$ cat src/rtl/fetch_unit.sv
// rtl/fetch_unit.sv - RV32I fetch stage: owns fetch PC, issues imem requests, queues returned words in order.
// Optional FETCH_MISALIGN_CHK_EN: a misaligned redirect target becomes a flagged NOP entry on misalign_o.
module fetch_unit #(
  parameter logic [31:0] RESET_PC   = 32'h0000_0000,
  parameter int          FIFO_DEPTH = 2
) (
  input  logic        clk,
  input  logic        rst,
  output logic        imem_req,
  output logic [31:0] imem_addr,
  input  logic        imem_gnt,
  input  logic        imem_rvalid,
  input  logic [31:0] imem_rdata,
  input  logic        redirect_i,
  input  logic [31:0] redirect_pc,
  input  logic        stall_i,
  output logic [31:0] instr_o,
  output logic [31:0] pc_o,
  output logic [31:0] pc_plus4_o,
  output logic        instr_valid_o
`ifdef FETCH_MISALIGN_CHK_EN
  ,
  output logic        misalign_o
`endif
);

  localparam int            AW      = (FIFO_DEPTH > 1) ? $clog2(FIFO_DEPTH) : 1;
  localparam logic [31:0]   NOP     = 32'h0000_0013;
  localparam logic [AW-1:0] PTR_ONE = AW'(1);
  localparam logic [AW:0]   CNT_ONE = (AW+1)'(1);
  localparam logic [AW:0]   CNT_MAX = (AW+1)'(FIFO_DEPTH);
  localparam logic [AW+1:0] DEPTH_W = (AW+2)'(FIFO_DEPTH);

  logic [31:0]   fetch_pc;
  logic [31:0]   resp_pc;
  logic [31:0]   instr_q [FIFO_DEPTH];
  logic [31:0]   pc_q    [FIFO_DEPTH];
  logic [AW-1:0] wr_ptr;
  logic [AW-1:0] rd_ptr;
  logic [AW:0]   count;
  logic [AW:0]   outstanding;
  logic [AW:0]   kill;
  logic [AW+1:0] inflight;
  logic [31:0]   target;
  logic          target_mis;
  logic          halted;
  logic          head_mis;
  logic          head_valid;
  logic          fire;
  logic          live_rsp;
  logic          pop;

`ifdef FETCH_MISALIGN_CHK_EN
  logic          mis_q [FIFO_DEPTH];

  assign target     = redirect_pc;
  assign target_mis = (redirect_pc[1:0] != 2'b00);
  assign head_mis   = head_valid && mis_q[rd_ptr];
  assign misalign_o = head_mis;

  always_ff @(posedge clk or negedge rst) begin
    if (!rst) begin
      halted <= 1'b0;
    end else if (redirect_i) begin
      halted <= target_mis;
    end
  end

  always_ff @(posedge clk) begin
    if (redirect_i) begin
      mis_q[0] <= target_mis;
    end else if (live_rsp) begin
      mis_q[wr_ptr] <= 1'b0;
    end
  end
`else
  logic unused_lsbs;

  assign unused_lsbs = ^redirect_pc[1:0];
  assign target      = {redirect_pc[31:2], 2'b00};
  assign target_mis  = 1'b0;
  assign halted      = 1'b0;
  assign head_mis    = 1'b0;
`endif

  // Credit counts both in-flight requests (including ones to be killed) and buffered entries,
  // so a returning word always has a free slot.
  assign inflight   = (AW+2)'(outstanding) + (AW+2)'(count);
  assign imem_req   = rst && !redirect_i && !halted && (inflight < DEPTH_W);
  assign imem_addr  = fetch_pc;
  assign fire       = imem_req && imem_gnt;
  assign live_rsp   = imem_rvalid && (kill == '0) && !redirect_i;
  assign head_valid = (count != '0);
  assign pop        = head_valid && !stall_i && !redirect_i;

  assign instr_valid_o = head_valid;
  assign instr_o       = (head_valid && !head_mis) ? instr_q[rd_ptr] : NOP;
  assign pc_o          = head_valid ? pc_q[rd_ptr] : 32'd0;
  assign pc_plus4_o    = head_valid ? pc_q[rd_ptr] + 32'd4 : 32'd0;

  always_ff @(posedge clk or negedge rst) begin
    if (!rst) begin
      fetch_pc    <= RESET_PC;
      resp_pc     <= RESET_PC;
      wr_ptr      <= '0;
      rd_ptr      <= '0;
      count       <= '0;
      outstanding <= '0;
      kill        <= '0;
    end else begin
      if (fire && !imem_rvalid) begin
        outstanding <= outstanding + CNT_ONE;
      end else if (!fire && imem_rvalid) begin
        outstanding <= outstanding - CNT_ONE;
      end

      if (redirect_i) begin
        // Everything still in flight after this edge belongs to the old path.
        fetch_pc <= target;
        resp_pc  <= target;
        rd_ptr   <= '0;
        kill     <= imem_rvalid ? outstanding - CNT_ONE : outstanding;
        wr_ptr   <= target_mis ? PTR_ONE : '0;
        count    <= target_mis ? CNT_ONE : '0;
      end else begin
        if (imem_rvalid && (kill != '0)) begin
          kill <= kill - CNT_ONE;
        end
        if (fire) begin
          fetch_pc <= fetch_pc + 32'd4;
        end
        if (live_rsp) begin
          wr_ptr  <= wr_ptr + PTR_ONE;
          resp_pc <= resp_pc + 32'd4;
        end
        if (pop) begin
          rd_ptr <= rd_ptr + PTR_ONE;
        end
        if (live_rsp && !pop) begin
          count <= count + CNT_ONE;
        end else if (!live_rsp && pop) begin
          count <= count - CNT_ONE;
        end
      end
    end
  end

  // Responses are in order, so the live word's PC is simply the next sequential address since the last redirect.
  always_ff @(posedge clk) begin
    if (redirect_i) begin
      instr_q[0] <= NOP;
      pc_q[0]    <= target;
    end else if (live_rsp) begin
      instr_q[wr_ptr] <= imem_rdata;
      pc_q[wr_ptr]    <= resp_pc;
    end
  end

  always @(posedge clk) begin
    if (rst) begin
      assert (!(live_rsp && !pop && (count == CNT_MAX)));
      assert (!(imem_rvalid && (outstanding == '0)));
    end
  end

endmodule

$ cat config.mk
export PLATFORM = ihp-sg13g2
export DESIGN_NAME = fetch_unit
export DESIGN_NICKNAME = d
export VERILOG_FILES = /design/src/rtl/fetch_unit.sv
export SDC_FILE = /design/constraint.sdc
export NUM_CORES = 1
export LEC_CHECK = 0
export ABC_AREA = 1
export BUFFER_PORTS_ARGS = -buffer_cell sg13g2_buf_2
export CAP_MARGIN = 20
export CELL_PAD_IN_SITES_DETAIL_PLACEMENT = 0
export CELL_PAD_IN_SITES_GLOBAL_PLACEMENT = 2
export CORE_MARGIN = 35
export CORE_UTILIZATION = 36
export CTS_BUF_LIST = sg13g2_buf_8
export CTS_CLUSTER_SIZE = 7
export DETAILED_ROUTE_END_ITERATION = 8
export GPL_TIMING_DRIVEN = 0
export PLACE_DENSITY = 0.89
export SETUP_SLACK_MARGIN = 0.1
export SYNTH_ARGS = -nofsm -noshare
export SYNTH_HDL_FRONTEND = slang
export SYNTH_SLANG_ARGS = --single-unit
$ cat constraint.sdc
create_clock -name clk -period 2.99 [get_ports clk]
set_clock_uncertainty 0.1 [all_clocks]
set_input_delay 0.299 -clock clk [delete_from_list [all_inputs] [get_ports clk]]
set_output_delay 0.299 -clock clk [all_outputs]
set_load 0.02 [all_outputs]
==> Flow_metrics.wiki, run 1 <==
{| class="wikitable"
! Metric !! Value
|-
| Result of the run || finished, violations left
|-
| Failing checks || max-fanout violations, negative setup slack
|-
| FF+latch count, synth || 192
|-
| Remaining design rule violation count || 0
|-
| Critical path origin || rd_ptr
|-
| Number of cells on the worst reg-to-reg path || 19
|-
| Fraction of synthesized area in multiplexers || 1.237%
|-
| Clock-pin slew on the worst setup and hold paths || 0.03 ns
|-
| 1st-iter DRT viols || 592
|-
| Worst stage delay on the critical path || 0.21 ns
|-
| Most used flip-flop cell after synthesis || sg13g2_dfrbpq_1
|-
| Type of the worst setup path || reg -> out
|-
| Comb power frac || 28.2%
|-
| Row count || 60
|-
| CTS Sinks || 192
|-
| TritonCTS clock tree || built
|-
| Largest net degree at the start of global routing || 17
|-
| Switching share of total power || 28.73%
|-
| Final setup TNS || -1.780 ns
|-
| Share of final-layout standard cells stronger than drive strength 1 || 17.84%
|-
| Routed Antenna Nets || 0
|-
| Half-perimeter wire length after placement || 46,570 microns
|-
| Sequential share of power || 50.7%
|-
| Chip Width || 300.2 microns
|-
| Psw || 2.666 mW
|-
| RSZ-0062 raised after global routing || true
|-
| Data required time of the worst path || 2.59 ns
|-
| Top cells by count, synth || sg13g2_nand2_1 (251), sg13g2_o21ai_1 (207), sg13g2_dfrbpq_1 (192)
|-
| Full die area || 90,110 sq um
|-
| Total count of max-transition violations in the final report || 0
|-
| GR Layer Usage Metal4 || 0.3577%
|-
| Final worst-path setup slack || -0.2616 ns
|-
| Worst hold path depth || 3
|-
| Top cells by area in the synthesized netlist || sg13g2_dfrbpq_1 (49%), sg13g2_o21ai_1 (9.8%), sg13g2_nand2_1 (9.6%)
|-
| Post-synth top area share || 49.32%
|-
| Worst setup endpoint || pc_plus4_o[12]
|-
| Total routing resource utilization after global routing || 8.216%
|-
| Routability-driven placement congestion ratio || 0.5228
|-
| Initial core utilization || 36.58%
|-
| Diode count || 0
|-
| Detailed-route via count || 10,800
|-
| Detail-routed net length per standard cell || 30.28 microns
|-
| Post-synthesis share of cell area spent on and, or, nand and nor gates || 21.60%
|-
| Leakage || 1811 nW
|-
| Max-slew headroom || 85.85%
|-
| GRT busiest layer || Metal2
|-
| Synth area leader || sg13g2_dfrbpq_1
|-
| Clock root buffer master || sg13g2_buf_8
|-
| Number of library cell types mapped by synthesis || 32
|-
| Initial antenna violation count || 0
|-
| Metal2 track demand over resource || 20.13%
|-
| Gate Count Post-Synth || 1,354
|-
| CTS H-tree depth || 5
|-
| IO Pins || 200
|-
| Design internal power || 6.613 mW
|-
| Congestion Overflow GR || 0
|-
| Synthesized cell area || 19,070 sq um
|-
| Number of global-route vias before repair || 11,090
|-
| Origin of the critical flop-to-flop path || resp_pc[2]
|-
| Share of the yosys chip area belonging to registers || 49.32%
|-
| Pre-antenna DRT Iters || 4
|-
| Latest clock arrival within the worst-skew pair || 0.31 ns
|-
| Worst IR Drop VDD || 5568 uV
|-
| CTS buffer count || 49
|-
| Number of warning messages in the yosys log || 1
|-
| Number of endpoints failing setup at the final stage || 16
|-
| Clock network power share || 21.1%
|-
| Max-fanout violation count || 1
|-
| Average size of a mapped cell || 14.09 sq um
|-
| Arr. time, crit path || 2.85 ns
|-
| Layout Area Growth over Synthesis || 29.83%
|-
| Pre-CTS worst setup slack || -0.6066 ns
|-
| Max_cap viols || 0
|-
| Port Buffers || 189
|-
| Crit-path most repeated cell || sg13g2_buf_1
|-
| Placed Instance Area || 22,360 sq um
|-
| Critical Path End Type || output pin
|-
| Final Util || 47.49%
|-
| Wire length of the first global-routing pass || 82,480 microns
|-
| Crit Path Max Fanout || 8
|-
| Core ar. || 52,150 sq um
|-
| Routed wire length || 58,040 microns
|-
| CP Launch Type || flop
|-
| Worst slew pin tran || 0.3547 ns
|-
| Number of hold violations in the final report || 0
|-
| Drt via density || 5.631
|-
| FF-to-FF setup slack || 0.27 ns
|-
| Worst hold path class || in -> reg
|-
| Final net count || 1,989
|-
| Max Buffers Root-to-Sink || 3
|-
| Peak Freq || 307.5 MHz
|-
| Pwr/cell area || 374.8 nW/um^2
|-
| GR Metal3 Demand/Resource || 13.09%
|-
| Terminus of the critical flop-to-flop path || resp_pc[29]
|-
| Area fraction in compound gates after synthesis || 16.84%
|-
| Slowest cell on crit path || sg13g2_dfrbpq_2
|-
| Post-route minimum period || 3.252 ns
|-
| Parity-gate share of the synthesized area counting xor and xnor cells || 2.359%
|-
| Most used standard cell by instance count after synthesis || sg13g2_nand2_1
|-
| Die outline height || 300.2 microns
|-
| Combinational family with the most area after synthesis || simple AND/OR/NAND/NOR gates
|-
| Crit share post-route || 108.7%
|-
| Count of inserted tapcells || 0
|-
| Post-CTS Hold Fix Bufs || 0
|-
| Cell area after layout || 24,760 sq um
|}
metrics by stage:
stage	hold slack (ns)	total power, mW	instances
2_1_floorplan	0.1673	6.085	1482
3_3_place_gp	0.1773	6.983	1671
3_5_place_dp	0.1811	7.145	1759
4_1_cts	0.03123	9.258	1898
5_1_grt	0.02653	9.748	1917
6_report	0.06066	9.280	1917
power by group through the flow:
stage,Combinational (mW),Sequential (mW),Clock (mW)
CTS,2.58,4.71,1.97
finish,2.61,4.71,1.96
detailed placement,2.41,4.74,0
global route,2.91,4.76,2.08
floorplan,1.39,4.70,0
global placement,2.26,4.72,0
per-layer routing:
metal   share of wire, %  routed length [microns]  up-vias
Metal1                 -                        -     5561
Metal2                53                    30800     4978
Metal3                43                    25170      256
Metal4               3.6                     2071        0
Metal5                 0                        0        -
layout by cell type, fill, tap and decap left out, types with 19 or more instances in the layout:
| cell type | n |
|---|---|
| sg13g2_a21oi_1 | 88 |
| sg13g2_a22oi_1 | 39 |
| sg13g2_buf_1 | 244 |
| sg13g2_buf_2 | 207 |
| sg13g2_buf_8 | 58 |
| sg13g2_dfrbpq_1 | 191 |
| sg13g2_inv_1 | 170 |
| sg13g2_nand2_1 | 238 |
| sg13g2_nand2_2 | 19 |
| sg13g2_nand3_1 | 53 |
| sg13g2_nor2_1 | 104 |
| sg13g2_nor3_2 | 20 |
| sg13g2_o21ai_1 | 207 |
| sg13g2_tiehi | 124 |
| sg13g2_xnor2_1 | 25 |
worst max-delay path, delay by kind of cell, from the launching register on:
family | cells | cell delay, ns
and+or+nand+nor | 7 | 0.76
buffers and inverters | 20 | 1.52
DFF | 1 | 0.21
AOI/OAI and AO/OA | 1 | 0.07
logic make-up after synthesis:
group / Yosys count
and+or+nand+nor: 512
DFF: 192
xor gates and xnor gates: 31
AOI/OAI and AO/OA: 343
muxes: 13
other: 2
buffers and inverters: 261
repair_timing:
action	4_1_cts	5_1_grt
setup buffers	90	19
pin swaps	21	15
endpoints found under the setup margin	53	88
gates resized for setup	48	38
endpoints found under the hold margin	0	0
worst min-delay path by stage:
stage                   start        endpoint  slack [ns]
2_1_floorplan      pc_q[0][7]      pc_q[0][7]        0.17
3_3_place_gp      pc_q[0][21]     pc_q[0][21]        0.18
3_5_place_dp      pc_q[0][23]     pc_q[0][23]        0.18
4_1_cts        imem_rdata[21]  instr_q[1][21]        0.03
5_1_grt        imem_rdata[29]  instr_q[1][29]        0.03
6_report       imem_rdata[21]  instr_q[1][21]        0.06
registers in the layout, summed over array words and instances (netlist names):
signal,count
outstanding,2
resp_pc,30
kill,2
rd_ptr,1
imem_addr,30
pc_q,60
instr_q,64
count,2
wr_ptr,1
final cells by class:
type	count	area, sq um
repair buffers	386	3391
fillers	3290	27380
inverters	176	972.5
tie cells	130	943.5
multi-input cells	899	8201
plain buffers	85	691.3
flip-flops and latches	192	9408
clock buffers	49	1156
(Power assumes the default switching activity.)
==> run 2, diff against run 1 <==
--- a/config.mk
+++ b/config.mk
@@ -11,12 +11,11 @@
 export CELL_PAD_IN_SITES_DETAIL_PLACEMENT = 0
 export CELL_PAD_IN_SITES_GLOBAL_PLACEMENT = 2
 export CORE_MARGIN = 35
-export CORE_UTILIZATION = 36
+export CORE_UTILIZATION = 39
 export CTS_BUF_LIST = sg13g2_buf_8
-export CTS_CLUSTER_SIZE = 7
 export DETAILED_ROUTE_END_ITERATION = 8
 export GPL_TIMING_DRIVEN = 0
-export PLACE_DENSITY = 0.89
+export PLACE_DENSITY = 0.95
 export SETUP_SLACK_MARGIN = 0.1
 export SYNTH_ARGS = -nofsm -noshare
 export SYNTH_HDL_FRONTEND = slang
==> constraint.sdc (replaced) <==
create_clock -name clk -period 4.1 [get_ports clk]
set_clock_uncertainty 0.1 [all_clocks]
set_input_delay 0.41 -clock clk [delete_from_list [all_inputs] [get_ports clk]]
set_output_delay 0.41 -clock clk [all_outputs]
set_load 0.02 [all_outputs]
==> run 2 against run 1 <==
  * The run ends with max-fanout violations unresolved
  * Sequential power down 27%
  * Core utilization grew 2.1 points
  * Power is 29% lower
  * Setup slack better by 0.70 ns
  * Critical endpoint is now instr_o[11]
  * Wire length fell by 6.0%
  * Largest power group unchanged
==> Flow_metrics.wiki, run 2 (same netlist as run 1, synthesis figures left out) <==
{| class="wikitable"
! Metric !! Value
|-
| Half-perimeter wire length after placement || 45,410 microns (-2.5%)
|-
| Commonest non-fill, non-tap cells in the layout || sg13g2_nand2_1 (251), sg13g2_o21ai_1 (207), sg13g2_buf_2 (195), sg13g2_dfrbpq_1 (192), sg13g2_inv_1 (173)
|-
| Arr. time, crit path || 3.16 ns (+0.31 ns)
|-
| Number of cells on the worst reg-to-reg path || 19 (unchanged)
|-
| Type of the worst setup path || reg -> out
|-
| Origin of the critical flop-to-flop path || resp_pc[2]
|-
| Crit Path Max Fanout || 8 (unchanged)
|-
| Post-route minimum period || 3.666 ns
|-
| Congestion Overflow GR || 0 (unchanged)
|-
| Wire length of the first global-routing pass || 78,620 microns (-4.7%)
|-
| Crit share post-route || 89.41%
|-
| Psw || 1.864 mW (-30%)
|-
| Routability-driven placement congestion ratio || 0.5143 (-1.6%)
|-
| Peak Freq || 272.8 MHz
|-
| Fill cell instance count of the final layout || 2,952 (-10%)
|-
| Total count of max-transition violations in the final report || 0 (unchanged)
|-
| Terminus of the critical flop-to-flop path || resp_pc[27]
|-
| TritonCTS clock tree || built
|-
| Max-slew headroom || 83.79% (-2.1 points)
|-
| Number of endpoints failing setup at the final stage || 0 (-16)
|-
| Routed wire length || 54,550 microns (-6.0%)
|-
| Clock-pin slew on the worst setup and hold paths || 0.03 ns (about the same)
|-
| Chip Width || 291.1 microns (-3.0%)
|-
| Clock root buffer master || sg13g2_buf_8
|-
| Initial core utilization || 40.09% (+3.5 points)
|-
| Data required time of the worst path || 3.59 ns (+1.00 ns)
|-
| Diode count || 0 (unchanged)
|-
| Final Util || 49.56% (+2.1 points)
|-
| Final Total Pwr || 6.579 mW (-29%)
|-
| Max-fanout violation count || 1 (unchanged)
|-
| Number of global-route vias before repair || 10,630 (-4.2%)
|-
| CTS H-tree depth || 5 (unchanged)
|-
| Cell area after layout || 23,580 sq um (-4.8%)
|-
| CP Launch Type || flop
|-
| Worst setup endpoint || instr_o[11]
|-
| Drt via density || 5.687 (+0.98%)
|-
| 1st-iter DRT viols || 541 (-8.6%)
|-
| Detailed-route via count || 10,320 (-4.4%)
|-
| Sequential share of power || 52.2% (+1.5 points)
|-
| Final setup TNS || 0 ns (+1.780 ns)
|-
| Register with the most flip-flops || instr_q
|-
| Failing checks || max-fanout violations
|-
| Max_cap viols || 0 (unchanged)
|-
| Total routing resource utilization after global routing || 8.240% (+0.024 points)
|-
| Die outline height || 291.1 microns (-3.0%)
|-
| Largest net degree at the start of global routing || 17 (unchanged)
|-
| Pre-antenna DRT Iters || 4 (unchanged)
|-
| Remaining design rule violation count || 0 (unchanged)
|-
| CTS Sinks || 192 (unchanged)
|-
| Number of hold violations in the final report || 0 (unchanged)
|-
| Most frequent standard cell in the layout excluding fill and tap cells || sg13g2_nand2_1
|-
| Layout Area Growth over Synthesis || 23.61%
|-
| Number of flip-flops in the largest register || 64 (unchanged)
|-
| Final net count || 1,887 (-5.1%)
|-
| Leakage || 1593 nW (-12%)
|-
| Critical path origin || rd_ptr
|-
| Initial antenna violation count || 0 (unchanged)
|-
| Full die area || 84,770 sq um (-5.9%)
|-
| Share of final-layout standard cells stronger than drive strength 1 || 15.04% (-2.8 points)
|-
| CTS buffer count || 49 (unchanged)
|-
| Post-route insts no fill || 1,815 (-5.3%)
|-
| Routed Antenna Nets || 0 (unchanged)
|-
| Comb power frac || 26.1% (-2.1 points)
|-
| Max Buffers Root-to-Sink || 3 (unchanged)
|-
| FF-to-FF setup slack || 1.17 ns (+0.90 ns)
|-
| Detail-routed net length per standard cell || 30.06 microns (-0.74%)
|-
| IO Pins || 200 (unchanged)
|-
| Number of placed cells counting well taps || 1,758 (-0.057%)
|-
| Registers with the most flip-flops || instr_q x64, pc_q x60
|-
| Worst hold path startpoint || imem_rdata[19]
|-
| Count of inserted tapcells || 0 (unchanged)
|-
| Design internal power || 4.714 mW (-29%)
|-
| Port Buffers || 189 (unchanged)
|-
| Core ar. || 47,570 sq um (-8.8%)
|-
| Row count || 57 (-5.0%)
|-
| Post-CTS Hold Fix Bufs || 0 (unchanged)
|-
| Worst IR Drop VDD || 4735 uV (-15%)
|-
| Critical Path End Type || output pin
|-
| Placed Instance Area || 22,350 sq um (about the same)
|-
| Latest clock arrival within the worst-skew pair || 0.31 ns (about the same)
|-
| Result of the run || finished, violations left
|-
| Clock network power share || 21.7% (+0.6 points)
|-
| RSZ-0062 raised after global routing || true
|-
| Worst slew pin tran || 0.4064 ns (+0.05172 ns)
|-
| Pwr/cell area || 279.0 nW/um^2 (-26%)
|-
| Switching share of total power || 28.33% (-0.40 points)
|-
| Worst hold path class || in -> reg
|}
## run 2: stage by stage
step	worst slack, ns	hold WS [ns]
floorplan	1.371	0.1673
global placement	0.6950	0.1769
detailed placement	0.4891	0.1805
CTS	0.1362	0.1438
global route	0.07303	0.1400
finish	0.4341	0.1724
## run 2: layout make-up
type,instances,area (sq um),area share (%)
tie,130,943.5,4.002
inverter,176,967.1,4.102
buffer,85,667.7,2.832
sequential,192,9406,39.90
timing repair buffer,284,2419,10.26
multi-input combinational,899,8018,34.01
clock buffer,49,1156,4.902
## run 2: routing by layer
| metal | vias up | global-route usage, % | routed length [microns] |
|---|---|---|---|
| Metal2 | 4744 | 20.24 | 28410 |
| Metal5 | - | 0 | 0 |
| Metal3 | 223 | 13.34 | 24280 |
| Metal1 | 5354 | - | - |
| Metal4 | 0 | 0.03479 | 1862 |
## run 2: how the worst min path moves through the flow
stage	slack (ns)	cells after the start	endpoint
final	0.17	3	instr_q[1][19]
after global placement	0.18	2	pc_q[0][21]
after global routing	0.14	3	instr_q[1][13]
after detailed placement	0.18	2	pc_q[0][21]
after CTS	0.14	3	instr_q[1][19]
after floorplan	0.17	2	pc_q[0][7]
## run 2: what timing repair did
action	CTS	global route
gates resized for setup	0	3
setup endpoints to repair	0	17
setup buffers	0	8
## run 2: critical path: stages (launching register included)
cell	delay, ns
sg13g2_dfrbpq_1	0.23
sg13g2_buf_8	0.10
sg13g2_buf_1	0.16
sg13g2_buf_1	0.15
sg13g2_buf_1	0.21
sg13g2_buf_1	0.15
sg13g2_buf_1	0.19
sg13g2_buf_1	0.15
sg13g2_buf_1	0.19
sg13g2_buf_1	0.14
sg13g2_buf_1	0.17
sg13g2_buf_1	0.16
sg13g2_buf_1	0.18
sg13g2_buf_1	0.20
sg13g2_buf_2	0.18
sg13g2_o21ai_1	0.09
sg13g2_a21oi_1	0.08
sg13g2_buf_2	0.12
## run 2: power groups by stage
stage                     sequential (mW)  combinational, mW  clock, mW
after global placement               3.44               1.64          0
after CTS                            3.43               1.75       1.43
after detailed placement             3.45               1.74          0
final                                3.43               1.72       1.43
after floorplan                      3.43               1.01          0
after global routing                 3.47               1.93       1.51
==> run 3, diff against run 2 <==
--- a/config.mk
+++ b/config.mk
@@ -15,6 +15,7 @@
 export CTS_BUF_LIST = sg13g2_buf_8
 export DETAILED_ROUTE_END_ITERATION = 8
 export GPL_TIMING_DRIVEN = 0
+export MAX_ROUTING_LAYER = Metal4
 export PLACE_DENSITY = 0.95
 export SETUP_SLACK_MARGIN = 0.1
 export SYNTH_ARGS = -nofsm -noshare
==> run 3 against run 2 <==
  * The run still ends with max-fanout violations unresolved
  * Setup slack improved by 0.0020 ns
  * Wire length about the same
  * Hold slack improved by 0.0014 ns
  * Power about the same
  * Non-clock buffer count unchanged
  * Cell count unchanged
  * Global-route usage increased by 3.1 points
  * Via count about the same
  * Clock power about the same
  * Fmax about the same
  * First-iteration DRC count increased by 17%
==> Flow_metrics.wiki, run 3 (same netlist as run 1, synthesis figures left out) <==
{| class="wikitable"
! Metric !! Value
|-
| Routed wire length || 54,570 microns (about the same)
|-
| Post-CTS Hold Fix Bufs || 0 (unchanged)
|-
| Pwr/cell area || 279.2 nW/um^2 (about the same)
|-
| Count of inserted tapcells || 0 (unchanged)
|-
| RSZ-0062 raised after global routing || true
|-
| Number of hold violations in the final report || 0 (unchanged)
|-
| Register with the most flip-flops || instr_q
|-
| 1st-iter DRT viols || 635 (+17%)
|-
| Detail-routed net length per standard cell || 30.07 microns (about the same)
|-
| Most frequent standard cell in the layout excluding fill and tap cells || sg13g2_nand2_1
|-
| Worst slew pin tran || 0.4237 ns (+0.01727 ns)
|-
| Drt via density || 5.681 (about the same)
|-
| Full die area || 84,770 sq um (unchanged)
|-
| Max_cap viols || 0 (unchanged)
|-
| Total routing resource utilization after global routing || 11.38% (+3.1 points)
|-
| Crit share post-route || 89.36% (about the same)
|-
| Initial core utilization || 40.09% (unchanged)
|-
| Largest net degree at the start of global routing || 17 (unchanged)
|-
| Final Total Pwr || 6.581 mW (about the same)
|-
| Leakage || 1593 nW (unchanged)
|-
| Row count || 57 (unchanged)
|-
| Type of the worst setup path || reg -> out
|-
| CTS H-tree depth || 5 (unchanged)
|-
| Latest clock arrival within the worst-skew pair || 0.31 ns (about the same)
|-
| Remaining design rule violation count || 0 (unchanged)
|-
| CTS Sinks || 192 (unchanged)
|-
| Sequential share of power || 52.2% (about the same)
|-
| Layout Area Growth over Synthesis || 23.61% (unchanged)
|-
| Number of flip-flops in the largest register || 64 (unchanged)
|-
| Peak Freq || 272.9 MHz (about the same)
|-
| Clock-pin slew on the worst setup and hold paths || 0.03 ns (about the same)
|-
| Critical Path End Type || output pin
|-
| Commonest non-fill, non-tap cells in the layout || sg13g2_nand2_1 (251), sg13g2_o21ai_1 (207), sg13g2_buf_2 (195), sg13g2_dfrbpq_1 (192), sg13g2_inv_1 (173)
|-
| Routed Antenna Nets || 0 (unchanged)
|-
| Number of endpoints failing setup at the final stage || 0 (unchanged)
|-
| Arr. time, crit path || 3.15 ns (about the same)
|-
| Half-perimeter wire length after placement || 45,410 microns (unchanged)
|-
| Comb power frac || 26.2% (about the same)
|-
| Port Buffers || 189 (unchanged)
|-
| Worst hold path class || in -> reg
|-
| Final net count || 1,887 (unchanged)
|-
| Total count of max-transition violations in the final report || 0 (unchanged)
|-
| Data required time of the worst path || 3.59 ns (about the same)
|-
| IO Pins || 200 (unchanged)
|-
| Worst IR Drop VDD || 4735 uV (about the same)
|-
| CTS buffer count || 49 (unchanged)
|-
| Post-route minimum period || 3.664 ns (-0.001972 ns)
|-
| Fill cell instance count of the final layout || 2,952 (unchanged)
|-
| Number of global-route vias before repair || 10,670 (+0.40%)
|-
| Clock network power share || 21.6% (about the same)
|-
| Psw || 1.866 mW (+0.13%)
|-
| Final setup TNS || 0 ns (unchanged)
|-
| TritonCTS clock tree || built
|-
| Failing checks || max-fanout violations
|-
| Crit Path Max Fanout || 8 (unchanged)
|-
| Congestion Overflow GR || 0 (unchanged)
|-
| Initial antenna violation count || 0 (unchanged)
|-
| Clock root buffer master || sg13g2_buf_8
|-
| Max-fanout violation count || 1 (unchanged)
|-
| Max-slew headroom || 83.10% (-0.69 points)
|-
| Routability-driven placement congestion ratio || 0.6363 (+24%)
|-
| Die outline height || 291.1 microns (unchanged)
|-
| Share of final-layout standard cells stronger than drive strength 1 || 15.04% (unchanged)
|-
| Core ar. || 47,570 sq um (unchanged)
|-
| Diode count || 0 (unchanged)
|-
| Detailed-route via count || 10,310 (-0.097%)
|-
| Registers with the most flip-flops || instr_q x64, pc_q x60
|-
| Wire length of the first global-routing pass || 78,730 microns (+0.15%)
|-
| Design internal power || 4.714 mW (about the same)
|-
| Switching share of total power || 28.35% (about the same)
|-
| Result of the run || finished, violations left
|-
| Pre-antenna DRT Iters || 4 (unchanged)
|-
| Max Buffers Root-to-Sink || 3 (unchanged)
|-
| Chip Width || 291.1 microns (unchanged)
|-
| CP Launch Type || flop
|}
## run 3: cell counts in the layout (fill, tap and decap cells not counted)
No cell type changed its count.
## run 3: repair_timing
item | 4_1_cts | 5_1_grt
setup endpoints to repair | 0 | 17
gates resized for setup | 0 | 3
setup buffers | 0 | 8
## run 3: through the flow
step	hold WS [ns]	worst slack, ns	std cells	utilization (%)	area (sq um)
floorplan	0.1673	1.371	1482	-	20000
global placement	0.1769	0.6950	1671	45.65	21720
detailed placement	0.1805	0.4891	1758	46.98	22350
CTS	0.1438	0.1362	1807	49.41	23500
global route	0.1394	0.07231	1815	49.56	23580
finish	0.1739	0.4361	1815	49.56	23580
## run 3: critical path: stages, from the launching register on
cell and delay (ns):
sg13g2_dfrbpq_1 0.23, sg13g2_buf_8 0.10, sg13g2_buf_1 0.16, sg13g2_buf_1 0.15, sg13g2_buf_1 0.20, sg13g2_buf_1 0.15, sg13g2_buf_1 0.19, sg13g2_buf_1 0.15
sg13g2_buf_1 0.19, sg13g2_buf_1 0.14, sg13g2_buf_1 0.17, sg13g2_buf_1 0.16, sg13g2_buf_1 0.18, sg13g2_buf_1 0.20, sg13g2_buf_2 0.18, sg13g2_o21ai_1 0.09
sg13g2_a21oi_1 0.08, sg13g2_buf_2 0.12
## run 3: final cells by class
cell class / count / area, sq um / area share (%)
inverters: 176 / 967.1 / 4.102
tie cells: 130 / 943.5 / 4.002
repair buffers: 284 / 2419 / 10.26
multi-input cells: 899 / 8018 / 34.01
plain buffers: 85 / 667.7 / 2.832
clock buffers: 49 / 1156 / 4.902
flip-flops and latches: 192 / 9406 / 39.90
## run 3: worst paths after layout
path,startpoint,end,slack (ns),depth (start not counted)
min,imem_rdata[19],instr_q[1][19],0.17,3
max,rd_ptr,instr_o[11],0.44,17
min in group asynchronous,rst,resp_pc[5],0.52,3
max in group asynchronous,rst,kill[0],2.77,5
min reg2reg,pc_q[0][22],pc_q[0][22],0.19,2
max reg2reg,resp_pc[2],resp_pc[29],1.19,19
## run 3: metal layers
metal,GRT usage (%),up-vias,wire (microns)
Metal1,-,5350,-
Metal3,13.31,200,24250
Metal5,-,-,0
Metal4,0.03479,0,1649
Metal2,20.31,4761,28670
## run 3: power by group through the flow
| stage | sequential (mW) | combinational, mW | clock [mW] |
|---|---|---|---|
| finish | 3.43 | 1.72 | 1.42 |
| global route | 3.47 | 1.93 | 1.51 |
| CTS | 3.43 | 1.75 | 1.43 |
| detailed placement | 3.45 | 1.74 | 0 |
| global placement | 3.44 | 1.64 | 0 |
| floorplan | 3.43 | 1.01 | 0 |
